===== config.mk =====
export PLATFORM = ihp-sg13g2
export DESIGN_NAME = gl_cmd_issue_flat
export DESIGN_NICKNAME = d
export VERILOG_FILES = /design/src/rtl/gl_cmd_issue_if.sv /design/src/rtl/gl_cmd_issue.sv /design/src/flat_wrapper.sv
export SDC_FILE = /design/constraint.sdc
export NUM_CORES = 1
export LEC_CHECK = 0
export BUFFER_PORTS_ARGS = -buffer_cell sg13g2_buf_2
export CORE_MARGIN = 20
export CORE_UTILIZATION = 50
export DETAILED_ROUTE_END_ITERATION = 10
export PLACE_DENSITY = 0.73
export SETUP_SLACK_MARGIN = 0.1
export SKIP_CTS_REPAIR_TIMING = 1
export SYNTH_ARGS = -nofsm -noshare
export SYNTH_HDL_FRONTEND = slang
export SYNTH_SLANG_ARGS = --single-unit

===== constraint.sdc =====
create_clock -name clk -period 4.6 [get_ports clk]
set_input_delay 0.46 -clock clk [delete_from_list [all_inputs] [get_ports clk]]
set_output_delay 0.46 -clock clk [all_outputs]
set_load 0.05 [all_outputs]

===== src/rtl/gl_cmd_issue_if.sv =====
// rtl/gl_cmd_issue_if.sv - command-memory, run-control and decoder signals of the GL command issuer
interface gl_cmd_issue_if #(
  parameter int CMD_AW = 16
);
  logic              start;
  logic [CMD_AW-1:0] cmd_base;
  logic [CMD_AW-1:0] cmd_count;
  logic              cmd_rd_en;
  logic [CMD_AW-1:0] cmd_addr;
  logic [31:0]       cmd_data;
  logic              stall;
  logic [7:0]        opcode;
  logic              op_type;
  logic [22:0]       imm;
  logic [31:0]       operand_addr;
  logic              busy;
  logic              done;
  logic [CMD_AW-1:0] cmd_index;

  modport master (
    input  start, cmd_base, cmd_count, cmd_data, stall,
    output cmd_rd_en, cmd_addr, opcode, op_type, imm, operand_addr, busy, done, cmd_index
  );

  modport slave (
    output start, cmd_base, cmd_count, cmd_data, stall,
    input  cmd_rd_en, cmd_addr, opcode, op_type, imm, operand_addr, busy, done, cmd_index
  );
endinterface


===== src/rtl/gl_cmd_issue.sv =====
// rtl/gl_cmd_issue.sv - fetches GL command words and presents them to gl_decode, honouring its stall
module gl_cmd_issue #(
  parameter int          CMD_AW       = 16,
  parameter logic [31:0] OPERAND_BASE = 32'h0000_0000,
  parameter int          MIN_DWELL    = 2,
  parameter int          TAIL_CYCLES  = 2,
  parameter logic [7:0]  NOP_OP       = 8'hFF
) (
  input logic            clk,
  input logic            reset,
  gl_cmd_issue_if.master bus
);
  localparam int DW = (MIN_DWELL < 2) ? 1 : $clog2(MIN_DWELL + 1);
  localparam int TW = (TAIL_CYCLES < 2) ? 1 : $clog2(TAIL_CYCLES);
  localparam logic [DW-1:0] DWELL_MIN = DW'(MIN_DWELL);
  localparam logic [TW-1:0] TAIL_LAST = TW'((TAIL_CYCLES > 0) ? TAIL_CYCLES - 1 : 0);

  typedef enum logic [2:0] {S_IDLE, S_FETCH, S_WAIT, S_HOLD, S_TAIL, S_END} state_t;

  state_t            state, next_state;
  logic [CMD_AW-1:0] base_q, count_q, idx_q;
  logic [CMD_AW:0]   next_idx;
  logic              more;
  logic [DW-1:0]     dwell;
  logic              first_hold;
  logic [TW-1:0]     tail_cnt;
  logic              pf_pending, pf_valid;
  logic [31:0]       pf_buf;
  logic              rd_en;
  logic [CMD_AW-1:0] rd_addr;
  logic              load_first, load_pf, finish, tail_end;
  logic [31:0]       load_word;
  logic [7:0]        opcode_q;
  logic              type_q;
  logic [22:0]       imm_q;
  logic [31:0]       oaddr_q;
  logic              busy_q, done_q;

  assign next_idx  = {1'b0, idx_q} + (CMD_AW + 1)'(1);
  assign more      = next_idx < {1'b0, count_q};
  assign load_word = load_first ? bus.cmd_data : pf_buf;

  assign bus.cmd_rd_en    = rd_en;
  assign bus.cmd_addr     = rd_addr;
  assign bus.opcode       = opcode_q;
  assign bus.op_type      = type_q;
  assign bus.imm          = imm_q;
  assign bus.operand_addr = oaddr_q;
  assign bus.busy         = busy_q;
  assign bus.done         = done_q;
  assign bus.cmd_index    = idx_q;

  always_comb begin
    next_state = state;
    rd_en      = 1'b0;
    rd_addr    = '0;
    load_first = 1'b0;
    load_pf    = 1'b0;
    finish     = 1'b0;
    tail_end   = 1'b0;
    case (state)
      S_IDLE: begin
        if (bus.start) next_state = (bus.cmd_count == '0) ? S_END : S_FETCH;
      end
      S_FETCH: begin
        rd_en      = 1'b1;
        rd_addr    = base_q;
        next_state = S_WAIT;
      end
      S_WAIT: begin
        load_first = 1'b1;
        next_state = S_HOLD;
      end
      S_HOLD: begin
        // Prefetch the next word once per command so it is ready before the tail drains.
        if (first_hold && more) begin
          rd_en   = 1'b1;
          rd_addr = base_q + next_idx[CMD_AW-1:0];
        end
        if (dwell >= DWELL_MIN && !bus.stall) begin
          if (TAIL_CYCLES == 0) tail_end = 1'b1;
          else next_state = S_TAIL;
        end
      end
      S_TAIL: tail_end = (tail_cnt == TAIL_LAST);
      S_END: begin
        finish     = 1'b1;
        next_state = S_IDLE;
      end
      default: next_state = S_IDLE;
    endcase
    // A drained tail either retires the run or swaps in the prefetched word without a NOP gap.
    if (tail_end) begin
      if (!more) begin
        finish     = 1'b1;
        next_state = S_IDLE;
      end else if (pf_valid) begin
        load_pf    = 1'b1;
        next_state = S_HOLD;
      end else begin
        next_state = S_TAIL;
      end
    end
  end

  always_ff @(posedge clk) begin
    if (reset) begin
      state      <= S_IDLE;
      base_q     <= '0;
      count_q    <= '0;
      idx_q      <= '0;
      dwell      <= '0;
      first_hold <= 1'b0;
      tail_cnt   <= '0;
      pf_pending <= 1'b0;
      pf_valid   <= 1'b0;
      pf_buf     <= '0;
      opcode_q   <= NOP_OP;
      type_q     <= 1'b0;
      imm_q      <= '0;
      oaddr_q    <= OPERAND_BASE;
      busy_q     <= 1'b0;
      done_q     <= 1'b0;
    end else begin
      state      <= next_state;
      done_q     <= finish;
      first_hold <= load_first | load_pf;
      pf_pending <= rd_en && (state == S_HOLD);
      if (state == S_IDLE && bus.start) begin
        base_q  <= bus.cmd_base;
        count_q <= bus.cmd_count;
        busy_q  <= 1'b1;
      end
      if (pf_pending) begin
        pf_buf   <= bus.cmd_data;
        pf_valid <= 1'b1;
      end
      if (load_first || load_pf) begin
        opcode_q <= load_word[31:24];
        type_q   <= load_word[23];
        imm_q    <= load_word[22:0];
        if (load_word[23]) oaddr_q <= OPERAND_BASE + {5'b0, load_word[22:0], 4'b0};
        dwell    <= DW'(1);
        idx_q    <= load_first ? '0 : next_idx[CMD_AW-1:0];
        pf_valid <= 1'b0;
      end else if (state == S_HOLD && dwell < DWELL_MIN) begin
        dwell <= dwell + DW'(1);
      end
      if (state == S_HOLD && next_state == S_TAIL) tail_cnt <= '0;
      else if (state == S_TAIL && tail_cnt != TAIL_LAST) tail_cnt <= tail_cnt + TW'(1);
      if (finish) begin
        busy_q   <= 1'b0;
        opcode_q <= NOP_OP;
        type_q   <= 1'b0;
        imm_q    <= '0;
      end
    end
  end
endmodule


===== src/flat_wrapper.sv =====
// flat-port wrapper written by rule: the top's interface ports become plain ports
module gl_cmd_issue_flat 
#(
  parameter int          CMD_AW       = 16,
  parameter logic [31:0] OPERAND_BASE = 32'h0000_0000,
  parameter int          MIN_DWELL    = 2,
  parameter int          TAIL_CYCLES  = 2,
  parameter logic [7:0]  NOP_OP       = 8'hFF
)
  (clk, reset, bus_start, bus_cmd_base, bus_cmd_count, bus_cmd_data, bus_stall, bus_cmd_rd_en, bus_cmd_addr, bus_opcode, bus_op_type, bus_imm, bus_operand_addr, bus_busy, bus_done, bus_cmd_index);
  gl_cmd_issue_if #(.CMD_AW(CMD_AW)) bus_i ();
  input logic clk;
  input logic reset;
  input wire logic [$bits(bus_i.start)-1:0] bus_start;
  input wire logic [$bits(bus_i.cmd_base)-1:0] bus_cmd_base;
  input wire logic [$bits(bus_i.cmd_count)-1:0] bus_cmd_count;
  input wire logic [$bits(bus_i.cmd_data)-1:0] bus_cmd_data;
  input wire logic [$bits(bus_i.stall)-1:0] bus_stall;
  output wire logic [$bits(bus_i.cmd_rd_en)-1:0] bus_cmd_rd_en;
  output wire logic [$bits(bus_i.cmd_addr)-1:0] bus_cmd_addr;
  output wire logic [$bits(bus_i.opcode)-1:0] bus_opcode;
  output wire logic [$bits(bus_i.op_type)-1:0] bus_op_type;
  output wire logic [$bits(bus_i.imm)-1:0] bus_imm;
  output wire logic [$bits(bus_i.operand_addr)-1:0] bus_operand_addr;
  output wire logic [$bits(bus_i.busy)-1:0] bus_busy;
  output wire logic [$bits(bus_i.done)-1:0] bus_done;
  output wire logic [$bits(bus_i.cmd_index)-1:0] bus_cmd_index;
  assign bus_i.start = bus_start;
  assign bus_i.cmd_base = bus_cmd_base;
  assign bus_i.cmd_count = bus_cmd_count;
  assign bus_i.cmd_data = bus_cmd_data;
  assign bus_i.stall = bus_stall;
  assign bus_cmd_rd_en = bus_i.cmd_rd_en;
  assign bus_cmd_addr = bus_i.cmd_addr;
  assign bus_opcode = bus_i.opcode;
  assign bus_op_type = bus_i.op_type;
  assign bus_imm = bus_i.imm;
  assign bus_operand_addr = bus_i.operand_addr;
  assign bus_busy = bus_i.busy;
  assign bus_done = bus_i.done;
  assign bus_cmd_index = bus_i.cmd_index;
  gl_cmd_issue #(.CMD_AW(CMD_AW), .OPERAND_BASE(OPERAND_BASE), .MIN_DWELL(MIN_DWELL), .TAIL_CYCLES(TAIL_CYCLES), .NOP_OP(NOP_OP)) u_core (.clk(clk), .reset(reset), .bus(bus_i));
endmodule

# ---- After elaboration in Yosys (flattened, before gate mapping)
# Index checks and enable logic that the tools add are counted.
dict set report totals {
  latch_bits 0
  mem_bits_ro 0
  n_memories 0
  input_bits 68
  register_bits 146
  ram_bits 0
}
dict set report op_classes {
  div 0
  n_mul 0
  n_shift 0
  magnitude_cmp 3
  mux 23
  n_eq_ne 6
  n_reduce_logical 16
  add_sub_neg 4
  bitwise 2
}
# op n
set ops {}
lappend ops {{16-bit two-way mux} 2}
lappend ops {{32-bit two-way mux} 1}
lappend ops {{16-bit one-hot mux with 2 select lines} 1}
lappend ops {{3-bit two-way mux} 6}
lappend ops {{16-bit by 1-bit adder with 17-bit output (second input constant)} 1}
lappend ops {{17-bit by 16-bit < comparator with 1-bit output} 1}
lappend ops {{16-bit adder} 1}
lappend ops {{16-bit zero test} 1}
lappend ops {{3-bit one-hot mux with 5 select lines} 1}
lappend ops {{1-bit two-way mux} 11}
lappend ops {{3-bit == test (second input constant)} 3}
lappend ops {{1-bit logical AND} 7}
lappend ops {{3-bit by 2-bit == test with 1-bit output (second input constant)} 2}
lappend ops {{2-bit OR reduction} 3}
lappend ops {{3-bit by 1-bit == test with 1-bit output (second input constant)} 1}
lappend ops {{3-bit zero test} 1}
lappend ops {{2-bit by 1-bit adder with 2-bit output (second input constant)} 1}
lappend ops {{2-bit >= comparator (second input constant)} 1}
lappend ops {{2-bit < comparator (second input constant)} 1}
lappend ops {{1-bit one-hot mux with 2 select lines} 1}
lappend ops {{2-bit AND reduction} 1}
lappend ops {{2-bit nonzero test} 1}
lappend ops {{1-bit adder (second input constant)} 1}
lappend ops {{1-bit zero test} 1}
lappend ops {{other kinds (3)} 3}

# ---- Depth between registers and ports, before layout
# Gate-level depths: netlist of the first run.
dict set report logic_depth {
  word_depth 8
  mapped_depth 22
}

# ---- Least setup slack after synthesis of the first run
# No wires, ideal clock.
dict set report synth_path {
  path_type {register -> output}
  start {register u_core.idx_q[2] (netlist: u_core.bus.cmd_index[2])}
  end {output bus_cmd_addr[15]}
  arrival_ns 2.845
  setup_slack_ns 1.295
  path_stages_with_launch 21
  path_cell_list {dfrbpq_1 > buf_8 > and4_1 > buf_2 > buf_8 > nand4_1 > xor2_1 > and2_1 > a21o_1 > o21ai_1 > a22oi_1 > nor4_2 > a22oi_1 > nand3b_1 > a22oi_1 > nand3b_1 > buf_2 > buf_1 > nor2_1 > o21ai_1 > nand3_1}
}
dict set report synth_between {
  elab_chain_cells 5
  elab_cells_between_ends 6
  classes_between {2 x add/sub; 1 x order compare; 2 x mux; 1 x reduce/logical}
}
# element line_no
set synth_rtl {}
lappend synth_rtl {{from (decl)} gl_cmd_issue.sv:21} ;# logic [CMD_AW-1:0] base_q, count_q, idx_q;
lappend synth_rtl {{from (signal assigned)} gl_cmd_issue.sv:144} ;# idx_q <= load_first ? '0 : next_idx[CMD_AW-1:0];
lappend synth_rtl {{16-bit by 1-bit adder with 17-bit output (*)} gl_cmd_issue.sv:39} ;# assign next_idx = {1'b0, idx_q} + (CMD_AW + 1)'(1);
lappend synth_rtl {{17-bit by 16-bit < comparator with 1-bit output} gl_cmd_issue.sv:40} ;# assign more = next_idx < {1'b0, count_q};
lappend synth_rtl {{1-bit logical AND} gl_cmd_issue.sv:76} ;# if (first_hold && more) begin
lappend synth_rtl {{16-bit two-way mux (*)} gl_cmd_issue.sv:76}
lappend synth_rtl {{16-bit one-hot mux with 2 select lines (*)} gl_cmd_issue.sv:61} ;# case (state)
lappend synth_rtl {{to (decl)} flat_wrapper.sv:20} ;# output wire logic [$bits(bus_i.cmd_addr)-1:0] bus_cmd_addr;
# Mark *: on every way between the ends. The rest lies on a longest branch, timed or not.

# ---- Worst setup path after layout of the first run
dict set report layout_path {
  start {register u_core.idx_q[3] (netlist: u_core.bus.cmd_index[3])}
  end {output bus_cmd_addr[1]}
}
dict set report layout_between {
  elab_chain_cells 5
}
# element line_no
set layout_rtl {}
lappend layout_rtl {{16-bit by 1-bit adder with 17-bit output} gl_cmd_issue.sv:39}
lappend layout_rtl {{17-bit by 16-bit < comparator with 1-bit output} gl_cmd_issue.sv:40}
lappend layout_rtl {{1-bit logical AND} gl_cmd_issue.sv:76}
lappend layout_rtl {{16-bit two-way mux} gl_cmd_issue.sv:76}
lappend layout_rtl {{16-bit one-hot mux with 2 select lines} gl_cmd_issue.sv:61}
# No other way between the ends.

==> results of run 1 <==
metal layers:
layer / routed length [um] / up-vias / track usage
Metal5: 24 / - / 0
Metal1: - / 4436 / -
Metal2: 19190 / 3749 / 0.2470
Metal3: 15620 / 180 / 0.1559
Metal4: 849 / 3 / 0.0009179
worst reg2reg max path, stage delays in order, from the launching register on:
cell and delay, ns:
dfrbpq_1 0.25, and4_1 0.25, and4_1 0.29, buf_1 0.18, and2_1 0.17, nand2_1 0.15
nand3_1 0.13, nand4_1 0.15, a22oi_1 0.13, nor4_2 0.07, a22oi_1 0.09, nand2b_1 0.09
a22oi_1 0.15, nor4_2 0.27, buf_1 0.24, buf_1 0.20, buf_1 0.19, buf_1 0.17
nor2b_1 0.06, a221oi_1 0.10, nor3_1 0.07
cell usage in the layout, fill, tap and decap left out:
master,instances
nand2b_1,62
xnor2_1,15
mux2_1,23
nor4_2,3
nand4_1,13
a22oi_1,19
buf_2,158
or4_1,1
nor2b_1,58
a221oi_1,35
o21ai_1,78
and2_1,20
nor3_2,10
a21o_1,13
nand2_1,139
inv_1,53
nand3_1,18
or3_1,1
nor4_1,7
a21oi_1,123
or2_1,21
and4_1,2
nor2_1,82
and3_1,5
dfrbpq_1,146
nand3b_1,7
nor3_1,49
buf_16,16
xor2_1,5
buf_8,33
tiehi,146
buf_1,105
tielo,9
state kept, by name (all words and copies together) (netlist names):
signal	cells
u_core.pf_buf	32
u_core.bus.imm	23
u_core.bus.operand_addr	23
u_core.base_q	16
u_core.bus.cmd_index	16
u_core.count_q	16
u_core.bus.opcode	8
u_core.state	3
u_core.dwell	2
u_core.bus.busy	1
u_core.bus.done	1
u_core.bus.op_type	1
u_core.first_hold	1
u_core.pf_pending	1
u_core.pf_valid	1
u_core.tail_cnt	1
logic make-up (layout without fill, tap and decap cells):
| logic type | count (synthesis) | count (layout) |
|---|---|---|
| AOI/OAI and AO/OA | 268 | 268 |
| xor gates and xnor gates | 20 | 20 |
| buffers and inverters | 160 | 365 |
| DFF | 146 | 146 |
| muxes | 23 | 23 |
| other | 2 | 155 |
| and+or+nand+nor | 498 | 498 |
worst max-delay path by stage:
stage,startpoint,endpoint,cells past startpoint
after floorplan,u_core.bus.cmd_index[2],bus_cmd_addr[15],20
after global placement,u_core.bus.cmd_index[3],bus_cmd_addr[1],19
after detailed placement,u_core.bus.cmd_index[3],bus_cmd_addr[1],20
after CTS,u_core.bus.cmd_index[3],bus_cmd_addr[1],20
after global routing,u_core.bus.cmd_index[3],bus_cmd_addr[1],20
final,u_core.bus.cmd_index[3],bus_cmd_addr[1],20
through the flow:
| step | power [uW] | std cells | utilization |
|---|---|---|---|
| floorplan | 2255 | 1270 | - |
| global placement | 2402 | 1412 | 0.5902 |
| detailed placement | 2411 | 1412 | 0.5902 |
| CTS | 3911 | 1475 | 0.6408 |
| global route | 4029 | 1475 | 0.6408 |
| finish | 3894 | 1475 | 0.6408 |
power groups by stage:
stage | logic (uW) | registers [uW] | clock network [uW]
2_1_floorplan | 297 | 1960 | 0
3_3_place_gp | 512 | 1890 | 0
3_5_place_dp | 520 | 1890 | 0
4_1_cts | 523 | 1880 | 1510
5_1_grt | 574 | 1890 | 1570
6_report | 521 | 1880 | 1500
final cells by class:
| cell class | count | area (sq um) |
|---|---|---|
| repair buffers | 263 | 2195 |
| clock inverters | 14 | 76.20 |
| flip-flops and latches | 146 | 7152 |
| inverters | 39 | 212.3 |
| fillers | 1635 | 11210 |
| tie cells | 155 | 1125 |
| multi-input cells | 809 | 7738 |
| clock buffers | 49 | 1504 |
==> summary.md, run 1 <==
| Metric | Value |
|---|---|
| Status | finished with violations |
| Failing checks | max-fanout violations |
| Required time worst endpoint | 4.14 ns |
| Max-cap check violation count | 0 |
| Via Count | 8368 |
| Critical path type | flop to primary output |
| Hpwl dp | 28.22 mm |
| Final min period | 4.102 ns |
| Final setup viols | 0 |
| Mapped Cells | 1117 |
| Cells on worst reg2reg path | 20 |
| Yosys cell types | 33 |
| Synth Cell Area | 0.01619 sq mm |
| Worst skew pair latency | 0.37 ns |
| Clock slew seen by the registers of the worst setup and hold paths | 0.03 ns |
| Well-Tap Cells | 0 |
| Post-DR wirelength/cell | 24.19 um |
| Clk buf depth | 3 |
| Post-synthesis xor/xnor area fraction | 0.01794 |
| Max-fanout violation count | 1 |
| Synth Flop Type | dfrbpq_1 |
| Post-synth top cells | 146 x dfrbpq_1, 139 x nand2_1, 123 x a21oi_1, 86 x buf_1, 82 x nor2_1 |
| Clock Sinks | 146 |
| Final Max Slew Viols | 0 |
| Simple-Gate Fraction of Synth Area | 0.2674 |
| Slowest stage delay, CP | 0.30 ns |
| Grt ovf | 0 |
| PortBufs | 157 |
| Slew HR | 0.7828 |
| Reg-to-Reg End | u_core.bus.imm[0] |
| PnR worst setup slack | 0.4985 ns |
| Initial DRC count | 480 |
| CP max-delay cell | nand3b_1 |
| # H-tree levels | 5 |
| Crit-path leading delay family | simple AND/OR/NAND/NOR gates |
| Actual slew at the worst max-slew pin | 0.5445 ns |
| Number of global-route vias before repair | 8446 |
| Pre-CTS WS | 0.9312 ns |
| Final Net Count | 1531 |
| Reg2Reg Launch Point | u_core.bus.cmd_index[3] |
| Synth top area cells | dfrbpq_1 44%, a21oi_1 6.9%, nand2_1 6.2% |
| CP endpoint kind | primary output |
| Dpl cell area | 0.01842 sq mm |
| GRT Overall Usage | 0.09839 |
| Fraction of layout cells with a size suffix above 1 | 0.1492 |
| WHS Path Cells | 3 |
| Startpoint types | flop |
| Ant. Diodes | 0 |
| Yosys Warn Count | 1 |
| Worst reg-to-reg setup slack | 1.06 ns |
| CP bufs+invs | 5 |
| Die X | 219.9 um |
| Syn Area/Cell | 14.49 sq um |
| Mux cell area share after synthesis | 0.02578 |
| Part of the power in registers | 0.482 |
| Internal Pwr Total | 3050 uW |
| Largest net degree at the start of global routing | 17 |
| Worst Path Arrival | 3.64 ns |
| Largest family of logic cells by synthesized area | simple AND/OR/NAND/NOR gates |
| #FFs+latches synth | 146 |
| Worst Hold Class | primary input to flop |
| Drt via density | 5.673 |
| RSZ-0062 raised after global routing | no |
| Post-route cell area | 0.02000 sq mm |
| # IOs | 167 |
| Clock Skews | 0.005949 ns |
| Final hold vios | 0 |
| DRC viols | 0 |
| Setup TNS | 0 ns |
| Initial core utilization | 0.5185 |
| Comb power frac | 0.134 |
| Gpl congestion | 0.5470 |
| Chip height | 219.9 um |
| F_max | 243.8 MHz |
| Clk network pwr share | 0.384 |
| Hold Crit Start | bus_cmd_base[14] |
| Lkg Pwr | 0.8068 uW |
| Pwr dens | 194.7 mW/mm^2 |
| Antenna-violating nets left | 0 |
| Clock root cell | buf_8 |
| Hold path endpoint | u_core.base_q[14] |
| Die area | 0.04837 sq mm |
| Initial antenna violation count | 0 |
| WL final | 35.68 mm |
| Core Box Area | 0.03121 sq mm |
| Crit-path max FO | 8 |
| Dominant cell type by area after synthesis | dfrbpq_1 |
| Sw power | 843.3 uW |
| CTS tree | done |
| CTS buffer count | 49 |
| Seq/Total Area, Yosys | 0.4419 |
| Sw frac | 0.2166 |
| Area grow syn2layout | 23.59% |
| Compound-Gate Fraction of Synth Area | 0.1670 |
| Row count | 46 |
| Peak VDD IR | 3184 uV |
| Worst-path cell chain | and4_1 > and4_1 > buf_1 > and2_1 > nand2_1 > nand3_1 > nand4_1 > a22oi_1 > nor4_2 > a22oi_1 > nand2b_1 > a22oi_1 > nand3b_1 > buf_2 > buf_1 > buf_1 > o21ai_1 > nand2_1 > o21ai_1 > buf_2 |
| Final worst-path cycle share | 0.8916 |
| Synth top area share | 0.4419 |
| First-pass GRT wire length | 55.95 mm |
| Most common cell in the netlist | dfrbpq_1 |
| WHS | 0.2619 ns |
| Pre-antenna DRT Iters | 6 |
Note: power is estimated with default switching activity, not from simulation.
==> run 2, diff against run 1 <==
- CAP_MARGIN: not set -> 25
- CORE_UTILIZATION: 50 -> 47
- GPL_TIMING_DRIVEN: not set -> 0
- PLACE_DENSITY: 0.73 -> 0.69
==> summary.md, run 2 (synthesis gave the netlist of run 1 again) <==
| Metric | Value |
|---|---|
| Status | finished with violations |
| Failing checks | max-fanout violations |
| Clock Skews | 0.02005 ns (+0.01410 ns) |
| Slew HR | 0.7149 (-0.06794) |
| Dpl cell area | 0.01926 sq mm (+4.5%) |
| CTS buffer count | 49 (unchanged) |
| Worst reg-to-reg setup slack | 0.58 ns (-0.48 ns) |
| Antenna-violating nets left | 0 (unchanged) |
| Crit-path max FO | 8 (unchanged) |
| Metal4 wire length | 1.687 mm (+99%) |
| Initial antenna violation count | 0 (unchanged) |
| Reg area | 0.007152 sq mm (unchanged) |
| Required time worst endpoint | 4.14 ns (about the same) |
| Pre-antenna DRT Iters | 5 (-1) |
| # IOs | 167 (unchanged) |
| Multi-input logic area | 0.007738 sq mm (unchanged) |
| Most common cell after layout, fill and taps aside | buf_2 |
| Peak VDD IR | 2454 uV (-23%) |
| Worst Path Arrival | 3.70 ns (+0.06 ns) |
| Startpoint types | flop |
| Die X | 225.6 um (+2.6%) |
| Max-fanout violation count | 1 (unchanged) |
| Fraction of layout cells with a size suffix above 1 | 0.1641 (+0.01496) |
| Lkg Pwr | 0.9042 uW (+12%) |
| # H-tree levels | 5 (unchanged) |
| Post-route cell area | 0.02086 sq mm (+4.3%) |
| WL final | 43.56 mm (+22%) |
| Drt via density | 5.739 (+1.2%) |
| Initial DRC count | 583 (+21%) |
| Most frequent cells in the layout | 185 x buf_2, 159 x buf_1, 146 x dfrbpq_1, 146 x tiehi, 139 x nand2_1 |
| Clock slew seen by the registers of the worst setup and hold paths | 0.03 ns (about the same) |
| Largest register FFs | 32 (unchanged) |
| Worst skew pair latency | 0.38 ns (about the same) |
| GRT Overall Usage | 0.1123 (+0.01394) |
| Pwr dens | 190.0 mW/mm^2 (-2.4%) |
| Row count | 48 (+4.3%) |
| Clk buf depth | 3 (unchanged) |
| Routed Metal2 length | 23.16 mm (+21%) |
| Final worst-path cycle share | 0.9037 (+0.01203) |
| DRC viols | 0 (unchanged) |
| CP endpoint kind | primary output |
| Fill cells | 1856 (+14%) |
| Largest Register | u_core.pf_buf |
| Worst-path cell chain | buf_2 > buf_1 > and2_1 > and4_1 > buf_2 > buf_8 > buf_1 > nor2_1 > o21ai_1 > nand3_1 > nor3_1 > a221oi_1 > nor4_2 > a22oi_1 > nand3b_1 > a22oi_1 > nand3b_1 > buf_2 > buf_1 > buf_2 > nor3_1 > a21o_1 > buf_2 |
| CTS tree | done |
| Via Count | 8987 (+7.4%) |
| Actual slew at the worst max-slew pin | 0.7149 ns (+0.1703 ns) |
| Final Net Count | 1622 (+5.9%) |
| Hpwl dp | 34.85 mm (+24%) |
| PortBufs | 156 (-0.64%) |
| Gpl congestion | 0.5463 (-0.13%) |
| Final hold vios | 0 (unchanged) |
| RSZ-0062 raised after global routing | no |
| Worst Hold Class | primary input to flop |
| Well-Tap Cells | 0 (unchanged) |
| Post-DR wirelength/cell | 27.82 um (+15%) |
| Core Box Area | 0.03362 sq mm (+7.7%) |
| Setup TNS | 0 ns (unchanged) |
| F_max | 240.6 MHz (-1.3%) |
| CP max-delay cell | buf_2 |
| Final setup viols | 0 (unchanged) |
| Metal3 wire length | 18.71 mm (+20%) |
| Grt ovf | 0 (unchanged) |
| Ant. Diodes | 0 (unchanged) |
| Most used cell, CP | buf_2 |
| Final Max Slew Viols | 0 (unchanged) |
| Clock root cell | buf_8 |
| Largest net degree at the start of global routing | 17 (unchanged) |
| Final min period | 4.157 ns (+0.05532 ns) |
| Slowest stage delay, CP | 0.22 ns (-0.08 ns) |
| Chip height | 225.6 um (+2.6%) |
| Max-cap check violation count | 0 (unchanged) |
| Die area | 0.05088 sq mm (+5.2%) |
| Area grow syn2layout | 28.86% |
| Clock Sinks | 146 (unchanged) |
| Number of global-route vias before repair | 8940 (+5.8%) |
| Critical path type | flop to primary output |
| Initial core utilization | 0.4815 (-0.03705) |
| First-pass GRT wire length | 64.98 mm (+16%) |
[run 2: final cells by class]
class                   instances  share of cell area
plain buffers                 121             0.05124
multi-input cells             809              0.3710
inverters                      39             0.01018
repair buffers                233             0.09499
clock buffers                  49             0.07211
clock inverters                14            0.003653
tie cells                     155             0.05393
flip-flops and latches        146              0.3429
[run 2: worst paths after layout]
check / startpoint / to / cells after the start
max: u_core.bus.cmd_index[7] / bus_cmd_addr[14] / 23
min: bus_cmd_base[10] / u_core.base_q[10] / 3
max reg2reg: u_core.bus.cmd_index[7] / u_core.bus.cmd_index[6] / 26
min reg2reg: u_core.bus.busy / u_core.bus.busy / 2
[run 2: layer usage]
| metal | vias up | part of all wire | GRT usage |
|---|---|---|---|
| Metal1 | 4626 | - | - |
| Metal5 | - | 0 | 0 |
| Metal4 | 0 | 0.039 | 0.001033 |
| Metal2 | 4096 | 0.53 | 0.2899 |
| Metal3 | 265 | 0.43 | 0.1716 |
[run 2: where the power goes]
part | total, uW | switching (uW) | internal, uW
combinational | 590 | 387 | 203
sequential | 1860 | 30.2 | 1830
clock | 1510 | 472 | 1040
total | 3960 | 890 | 3070
[run 2: per-stage QoR]
step	cells	power, uW	setup WS [ns]	hold slack, ns	utilization
2_1_floorplan	1270	2255	1.295	0.2781	-
3_3_place_gp	1426	2423	0.9112	0.2794	0.5566
3_5_place_dp	1501	2457	0.5690	0.2916	0.5728
4_1_cts	1564	3968	0.1375	0.2417	0.6198
5_1_grt	1566	4097	0.1315	0.1917	0.6205
6_report	1566	3963	0.4431	0.2571	0.6205
[run 2: critical path, delay by kind of cell (launching register included)]
| family | cells | cell delay, ns |
|---|---|---|
| AOI/OAI and AO/OA | 5 | 0.65 |
| DFF | 1 | 0.18 |
| and+or+nand+nor | 9 | 1.21 |
| buffers and inverters | 9 | 1.28 |
